**config.mk**
```make
export PLATFORM = asap7
export DESIGN_NAME = ks_seq
export DESIGN_NICKNAME = d
export VERILOG_FILES = /design/src/rtl/ks_seq_pkg.sv /design/src/rtl/ks_seq_kr.sv /design/src/rtl/ks_seq.sv
export SDC_FILE = /design/constraint.sdc
export NUM_CORES = 1
export LEC_CHECK = 0
export BUFFER_PORTS_ARGS = -buffer_cell BUFx2_ASAP7_75t_R
export CAP_MARGIN = 10
export CORE_MARGIN = 1.2
export CORE_UTILIZATION = 35
export CORNER = BC
export DETAILED_ROUTE_END_ITERATION = 10
export GPL_TIMING_DRIVEN = 0
export PLACE_DENSITY = 0.57
export SLEW_MARGIN = 20
export SYNTH_ARGS = -nofsm -noshare
export SYNTH_HDL_FRONTEND = slang
export SYNTH_SLANG_ARGS = --single-unit
```
**constraint.sdc**
```tcl
# times in ps, capacitances in fF
create_clock -name clk -period 250 [get_ports clk]
set_input_delay 0 -clock clk [delete_from_list [all_inputs] [get_ports clk]]
set_output_delay 0 -clock clk [all_outputs]
set_load 1 [all_outputs]
```
**src/rtl/ks_seq_pkg.sv**
```systemverilog
// Shared definitions for the PRESENT-80 key-schedule sequencer.
package ks_seq_pkg;

    localparam int KEY_W = 80;
    localparam int RK_W  = 64;
    localparam int NRK   = 32;
    localparam int CNT_W = 5;

    typedef enum logic [1:0] {
        IDLE = 2'd0,
        RUN  = 2'd1,
        DONE = 2'd2
    } state_t;

endpackage

```
**src/rtl/ks_seq_kr.sv**
```systemverilog
// One PRESENT-80 key-round update: rotate left 61, S-box on the top nibble,
// XOR the round counter into bits [60:64] (bit 0 is the MSB throughout).
module kr
    import ks_seq_pkg::*;
(
    input  logic [0:KEY_W-1] kinp,
    input  logic [CNT_W-1:0] cnt,
    output logic [0:KEY_W-1] kout
);

    logic [0:KEY_W-1] w_rot;
    logic [0:3]       w_sb;

    assign w_rot = {kinp[61:KEY_W-1], kinp[0:60]};

    // PRESENT S-box applied to the leading nibble of the rotated key
    always_comb begin
        w_sb = 4'hC;
        case (w_rot[0:3])
            4'h0: w_sb = 4'hC;
            4'h1: w_sb = 4'h5;
            4'h2: w_sb = 4'h6;
            4'h3: w_sb = 4'hB;
            4'h4: w_sb = 4'h9;
            4'h5: w_sb = 4'h0;
            4'h6: w_sb = 4'hA;
            4'h7: w_sb = 4'hD;
            4'h8: w_sb = 4'h3;
            4'h9: w_sb = 4'hE;
            4'hA: w_sb = 4'hF;
            4'hB: w_sb = 4'h8;
            4'hC: w_sb = 4'h4;
            4'hD: w_sb = 4'h7;
            4'hE: w_sb = 4'h1;
            4'hF: w_sb = 4'h2;
            default: w_sb = 4'hC;
        endcase
    end

    // Assemble the updated key: substituted nibble and counter injection
    always_comb begin
        kout         = w_rot;
        kout[0:3]    = w_sb;
        kout[60:64]  = w_rot[60:64] ^ cnt;
    end

endmodule

```
**src/rtl/ks_seq.sv**
```systemverilog
// Round-key sequencer: loads an 80-bit master key and streams NRK round keys
// over a valid/ready handshake, one per cycle while the consumer is ready.
module ks_seq
    import ks_seq_pkg::KEY_W, ks_seq_pkg::CNT_W, ks_seq_pkg::state_t;
    import ks_seq_pkg::IDLE, ks_seq_pkg::RUN, ks_seq_pkg::DONE;
#(
    parameter int NRK = ks_seq_pkg::NRK,
    parameter int RKW = ks_seq_pkg::RK_W
)(
    input  logic             clk,
    input  logic             rstn,
    input  logic [0:KEY_W-1] key_in,
    input  logic             start,
    input  logic             abort,
    input  logic             rk_ready,
    output logic [0:RKW-1]   rk,
    output logic [0:4]       rk_idx,
    output logic             rk_valid,
    output logic             busy,
    output logic             done
);

    localparam logic [CNT_W-1:0] LAST_IDX = CNT_W'(NRK - 1);

    state_t           r_state;
    logic [0:KEY_W-1] r_key;
    logic [CNT_W-1:0] r_idx;

    logic [CNT_W-1:0] w_cnt;
    logic [0:KEY_W-1] w_next_key;
    logic             w_xfer;

    assign w_cnt  = r_idx + 5'd1;
    assign w_xfer = (r_state == RUN) && rk_ready;

    kr u_kr (
        .kinp (r_key),
        .cnt  (w_cnt),
        .kout (w_next_key)
    );

    // Sequencer state, key register and index; abort overrides any transfer
    always_ff @(posedge clk or negedge rstn) begin
        if (!rstn) begin
            r_state <= IDLE;
            r_key   <= '0;
            r_idx   <= '0;
        end else begin
            case (r_state)
                IDLE: begin
                    if (start && !abort) begin
                        r_key   <= key_in;
                        r_idx   <= '0;
                        r_state <= RUN;
                    end
                end
                RUN: begin
                    if (abort) begin
                        r_state <= IDLE;
                    end else if (w_xfer) begin
                        if (r_idx == LAST_IDX) begin
                            r_state <= DONE;
                        end else begin
                            r_key <= w_next_key;
                            r_idx <= w_cnt;
                        end
                    end
                end
                DONE: begin
                    r_state <= IDLE;
                end
                default: begin
                    r_state <= IDLE;
                end
            endcase
        end
    end

    assign rk       = r_key[0:RKW-1];
    assign rk_idx   = r_idx;
    assign rk_valid = (r_state == RUN);
    assign busy     = (r_state != IDLE);
    assign done     = (r_state == DONE);

endmodule

```
==> results.txt, run 1 <==
Drt first pass iters: 4
Mapped Area: 75.41 sq um
Post-CTS setup buffer count: 0
Max Fclk: 4293 MHz
IO buf count: 156
Syn Area/Cell: 0.1356 sq um
Power per cell area: 16,190 nW/um^2
Fin crit period: 232.9 ps
Global placement routability congestion: 0.5571
Min Hold Slack: 1.603 ps
Sequential share of the synthesized area: 0.4374
Worst EP arrival: 268 ps
Slew at the pin closest to its max-slew limit: 105.4 ps
Ys async rst share: 1.000
RSZ-0062 raised after global routing: false
M4 WL: 211 um
Area grow syn2layout: 45.22%
Finished Layout Cells: 1,108
CTS tree: done
Final Routed Wirelength: 2170 um
Critical path startpoint: rk_idx[3]
Peak supply drop: 4.228 mV
Multi-input logic area: 31.49 sq um
Final setup margin: 17.06 ps
Die footprint: 291.7 sq um
Dpl cell area: 94.29 sq um
Synthesized flop and latch total: 87
Endpoint class of the critical path: flop
Wirelength per Cell: 1.958 um
Total chip power: 1.773 mW
Worst path max stage delay: 59 ps
Residual DRC: 0
Largest net degree at the start of global routing: 32
Nets: 1,082
Syn Inst Count: 556
Reg2reg end: r_key[28]
Syn. warnings: 1
CTS Buf Count: 9
Setup CP Type: flop to flop
Crit path to: r_key[28]
Clk buf depth: 2
Leak: 57.95 nW
Row cnt: 53
Slew headroom: 0.6705
Worst path slowest cell: DFFASRHQNx1
Stages on the worst setup path: 6
Vias in the first global route: 6,579
Fin crit share: 0.9318
Outcome: completed
Chip height: 17.08 um
Setup TNS: 0 ps
Setup violators final: 0
Worst r2r src: rk_idx[3]
Diodes inserted: 0
Finished Cell Area: 109.5 sq um
CTS root buf: BUFx4
Total number of H-tree levels: 3
# IOs: 157
Final hold vios: 0
First-pass GRT wire length: 3323 um
Cells after DPL: 906
WP data required: 285 ps
Critical path buffers and inverters: 1
Worst skew pair latency: 49 ps
Sequential cell fraction of total power: 0.418
Remaining global-route overflow: 0
HP Class: input port to flop
Critical Path Source Type: flop
Wire length on M3: 1042 um
Vias/cell: 6.129
M2 wire length: 833 um
Unique cell type count in the Yosys netlist: 27
Pint: 1.149 mW
Pre-CTS setup slack: 25.34 ps
Core Util, Final: 0.5229
Clock Skews: 3.819 ps
Fillcell total: 1,138
DR iter-0 viols: 116
Power share of the combinational group: 0.398
Routed vias: 6,791
GRT Util Overall: 0.09114
Cell Chain, Critical Path: OR5x1, AO31x2, AND2x4, BUFx2, OA211x2, AOI21x1
Ys flop type: DFFASRHQNx1
Pins Over Slew Limit: 0
FF-to-FF path depth: 6
Max-Cap Viols: 0
Die X: 17.08 um
Clock transition at path regs: 22 ps
Min-delay src: key_in[39]
Cell family with most CP delay: compound AO/OA/AOI/OAI gates
Clock share of power: 0.184
Core area: 209.4 sq um
Sink Count: 87
DP HPWL: 1620 um
Crit path max fanout: 10
FF-to-FF setup slack: 17 ps
Switching power of the nets: 0.6238 mW
Antenna-violating nets left: 0
Switching part of the total: 0.3519
Share of layout cells above drive strength 1: 0.5639
Seq. cell area: 32.98 sq um
Initial Util: 0.3601
-- flip-flops by register name (all words and copies together), names as in the netlist --
name and flops:
r_key 80, r_state 2, rk_idx 5
-- worst reg2reg max path, stage delays in order, from the launching register on --
cell and delay (ps):
DFFASRHQNx1 59, OR5x1 48, AO31x2 22, AND2x4 17, BUFx2 24, OA211x2 38
AOI21x1 11
-- final cells by class --
cell class,count,share of cell area
Buffer,101,0.06950
Clock buffer,10,0.01052
Clock inverter,6,0.004660
Inverter,75,0.02996
Multi-Input combinational cell,292,0.2876
Sequential cell,87,0.3012
Tap cell,106,0.02823
Tie cell,87,0.03475
Timing Repair Buffer,344,0.2337
-- cell usage after synthesis, drive strengths merged, types with 3 or more instances --
master     instances  area share
AND2               6      0.0077
OA21               5      0.0068
NAND2             85       0.099
AND3               3      0.0035
BUF              101        0.10
OR3                6      0.0070
OA211             80        0.12
INV               75       0.044
DFFASRHQN         87        0.44
XNOR2              7       0.015
AOI21             76        0.12
AO21               7      0.0081
XOR2               3      0.0064
-- timing repair --
item | in CTS | in global routing
hold buffers | 184 | 2
hold endpoints to repair | 174 | 2
resized for setup | 0 | 0
-- routing by layer --
| layer | GRT usage | vias up | share of wire |
|---|---|---|---|
| M1 | - | 2571 | - |
| M2 | 0.2121 | 3715 | 0.38 |
| M3 | 0.1847 | 412 | 0.48 |
| M4 | 0.02121 | 93 | 0.097 |
| M5 | 0.02624 | 0 | 0.038 |
| M6 | 0 | 0 | 0 |
| M7 | 0 | - | 0 |
-- power groups by stage --
stage                     Combinational (mW)  Sequential, mW  Clock (mW)
after CTS                              0.709           0.741       0.329
after global routing                   0.744           0.749       0.344
after detailed placement               0.644           0.756           0
after global placement                 0.636           0.756           0
after floorplan                        0.443           0.734           0
final                                  0.705           0.741       0.326
-- kinds of logic after synthesis --
group	share of synthesized area
compound gates	0.2730
buf+inv	0.1444
simple gates	0.1234
flops	0.4374
xor+xnor	0.02127
other cells	0.0005800
-- worst min path at each step --
stage | to | slack [ps] | depth (start not counted)
6_report | r_key[39] | 2 | 6
5_1_grt | r_key[79] | 0.06 | 6
4_1_cts | r_key[39] | 0.006 | 6
3_5_place_dp | r_key[13] | 11 | 1
3_3_place_gp | r_state[1] | 18 | 3
2_1_floorplan | r_key[0] | -17 | 0
-- cell usage in the layout, fill, tap and decap left out, drive strengths merged, types with 3 or more instances in the layout --
cell,instances
BUF,455
TIEHI,87
OR3,6
DFFASRHQN,87
OA211,80
AND2,6
AOI21,76
XOR2,3
OA21,5
AND3,3
NAND2,85
AO21,7
XNOR2,7
INV,81
Note: power is estimated with default switching activity, not from simulation.
==> run 2: changes to the inputs <==
ABC_AREA = 1   (was unset)
SKIP_CTS_REPAIR_TIMING = 1   (was unset)
==> results.txt, run 2 <==
Total number of H-tree levels: 3
Global placement routability congestion: 0.5484
Max Fclk: 4143 MHz
Post-synth top area cell: DFFASRHQNx1
Drt first pass iters: 3
First-pass GRT wire length: 3355 um
Worst path slowest cell: DFFASRHQNx1
Syn Inst Count: 649
Slew at the pin closest to its max-slew limit: 77.40 ps
Setup CP Type: flop to flop
Final Routed Wirelength: 2404 um
HP Class: input port to flop
Largest net degree at the start of global routing: 40
CTS root buf: BUFx4
Fillcell total: 1,346
Cells after DPL: 1,003
Unique cell type count in the Yosys netlist: 22
Count leader, synth: AO21x1
Finished Layout Cells: 1,221
Min Hold Slack: -23.78 ps
CTS Buf Count: 9
Sequential share of the synthesized area: 0.4147
Routed vias: 7,318
Failing checks: negative hold slack
Worst skew pair latency: 50 ps
Sink Count: 87
Vias/cell: 5.993
Residual DRC: 0
Nets: 1,193
Diodes inserted: 0
# IOs: 157
Clk buf depth: 2
Max FFs per register: 80
Ys async rst share: 1.000
Post-synthesis xor/xnor area fraction: 0.01412
Clock transition at path regs: 20 ps
Leak: 56.24 nW
WP data required: 287 ps
Largest family of logic cells by synthesized area: simple AND/OR/NAND/NOR gates
Row cnt: 55
RSZ-0062 raised after global routing: false
Wirelength per Cell: 1.969 um
Critical path buffers and inverters: 4
Commonest non-fill, non-tap cell in the layout: BUFx2
DP HPWL: 1840 um
Final hold vios: 18
Peak supply drop: 4.165 mV
Outcome: finished with violations
Simple-Gate Fraction of Synth Area: 0.2149
Remaining global-route overflow: 0
Area grow syn2layout: 44.43%
Slew headroom: 0.7581
Post-synth top cells: 153 x AO21x1, 98 x NOR2x1, 96 x BUFx2
Wire length on M3: 1137 um
Area share of fa/ha/maj cells after synthesis: 0
Most flops, register: r_key
Max-Cap Viols: 0
Synth top area cells: DFFASRHQNx1 41%, AO21x1 17%, NOR2x1 11%
Pins Over Slew Limit: 0
Worst path max stage delay: 56 ps
Mapped Area: 79.52 sq um
Core area: 222.9 sq um
Antenna-violating nets left: 0
Clock Skews: 4.236 ps
Vias in the first global route: 6,016
Synthesized flop and latch total: 87
Cell family with most CP delay: buffers and inverters
IO buf count: 156
DR iter-0 viols: 156
Setup TNS: 0 ps
Die footprint: 305.3 sq um
Ys flop type: DFFASRHQNx1
Endpoint class of the critical path: flop
Chip height: 17.47 um
Fin crit period: 241.3 ps
CTS tree: done
Worst EP arrival: 279 ps
Most frequent cells in the layout: 456 x BUFx2, 153 x AO21x1, 98 x NOR2x1, 87 x DFFASRHQNx1, 87 x TIEHIx1
Setup violators final: 0
Syn. warnings: 1
M4 WL: 246 um
Critical Path Source Type: flop
Initial Util: 0.3567
M2 wire length: 915 um
Syn Area/Cell: 0.1225 sq um
Compound-Gate Fraction of Synth Area: 0.2083
GRT Util Overall: 0.09042
Yosys top cell area share: 0.4147
Die X: 17.47 um
Power per cell area: 18,610 nW/um^2
Crit path max fanout: 10
Cell Chain, Critical Path: NOR2x2, NAND2x2, NOR2x2, OAI21x1, BUFx6f, BUFx3, AOI21x1, BUFx2, OAI21x1, BUFx2
Share of layout cells above drive strength 1: 0.4527
Fin crit share: 0.9654
==> run 2: worst paths after layout <==
| kind | from | endpoint | slack (ps) | cells after the start |
|---|---|---|---|---|
| max | rk_idx[4] | r_key[60] | 9 | 10 |
| min | key_in[57] | r_key[57] | -24 | 3 |
| max reg2reg | rk_idx[4] | r_key[60] | 9 | 10 |
| min reg2reg | r_key[58] | r_key[58] | 52 | 2 |
| max in group asynchronous | rstn | r_key[1] | 182 | 6 |
| min in group asynchronous | rstn | r_key[7] | 4 | 5 |
==> run 2: where the power goes <==
group | leakage, nW | internal, mW | switching (mW)
registers | 9.82 | 0.629 | 0.115
logic | 45.3 | 0.600 | 0.487
clock network | 1.12 | 0.125 | 0.182
==> run 2: logic make-up after synthesis <==
group,count (synthesis)
flops,87
buf+inv,185
xor+xnor,7
simple gates,189
other cells,1
compound gates,180
==> run 2: area by class of cell <==
| cell class | count | area (sq um) | area share |
|---|---|---|---|
| plain buffers | 105 | 8.194 | 0.07135 |
| clock buffers | 11 | 1.225 | 0.01066 |
| clock inverters | 3 | 0.2333 | 0.002031 |
| inverters | 80 | 3.528 | 0.03072 |
| multi-input cells | 376 | 34.77 | 0.3028 |
| flip-flops and latches | 87 | 32.98 | 0.2872 |
| well taps | 110 | 3.208 | 0.02793 |
| tie cells | 87 | 3.805 | 0.03313 |
| repair buffers | 362 | 26.90 | 0.2342 |
==> run 2: tightest hold or removal path, cell delays in order <==
cell and delay [ps]:
BUFx2 11, AO21x1 14, AO21x1 13
==> run 2: metrics by stage <==
stage / power [mW] / worst slack (ps) / util / hold WS (ps) / area (sq um)
6_report: 2.137 / 8.654 / 0.5152 / -23.78 / 114.8
5_1_grt: 2.217 / 1.275 / 0.5152 / -25.02 / 114.8
4_1_cts: 2.030 / 29.72 / 0.4485 / -48.58 / 99.98
3_5_place_dp: 1.730 / 33.54 / 0.4419 / 3.527 / 98.52
3_3_place_gp: 1.725 / 34.84 / 0.4390 / 16.23 / 97.86
2_1_floorplan: 1.457 / 53.74 / - / -16.90 / 83.28
==> run 2: metal layers <==
| layer | GRT usage | vias to the layer above |
|---|---|---|
| M1 | - | 2838 |
| M2 | 0.2109 | 3935 |
| M3 | 0.1702 | 439 |
| M4 | 0.02966 | 104 |
| M5 | 0.03420 | 2 |
| M6 | 0 | 0 |
| M7 | 0 | - |
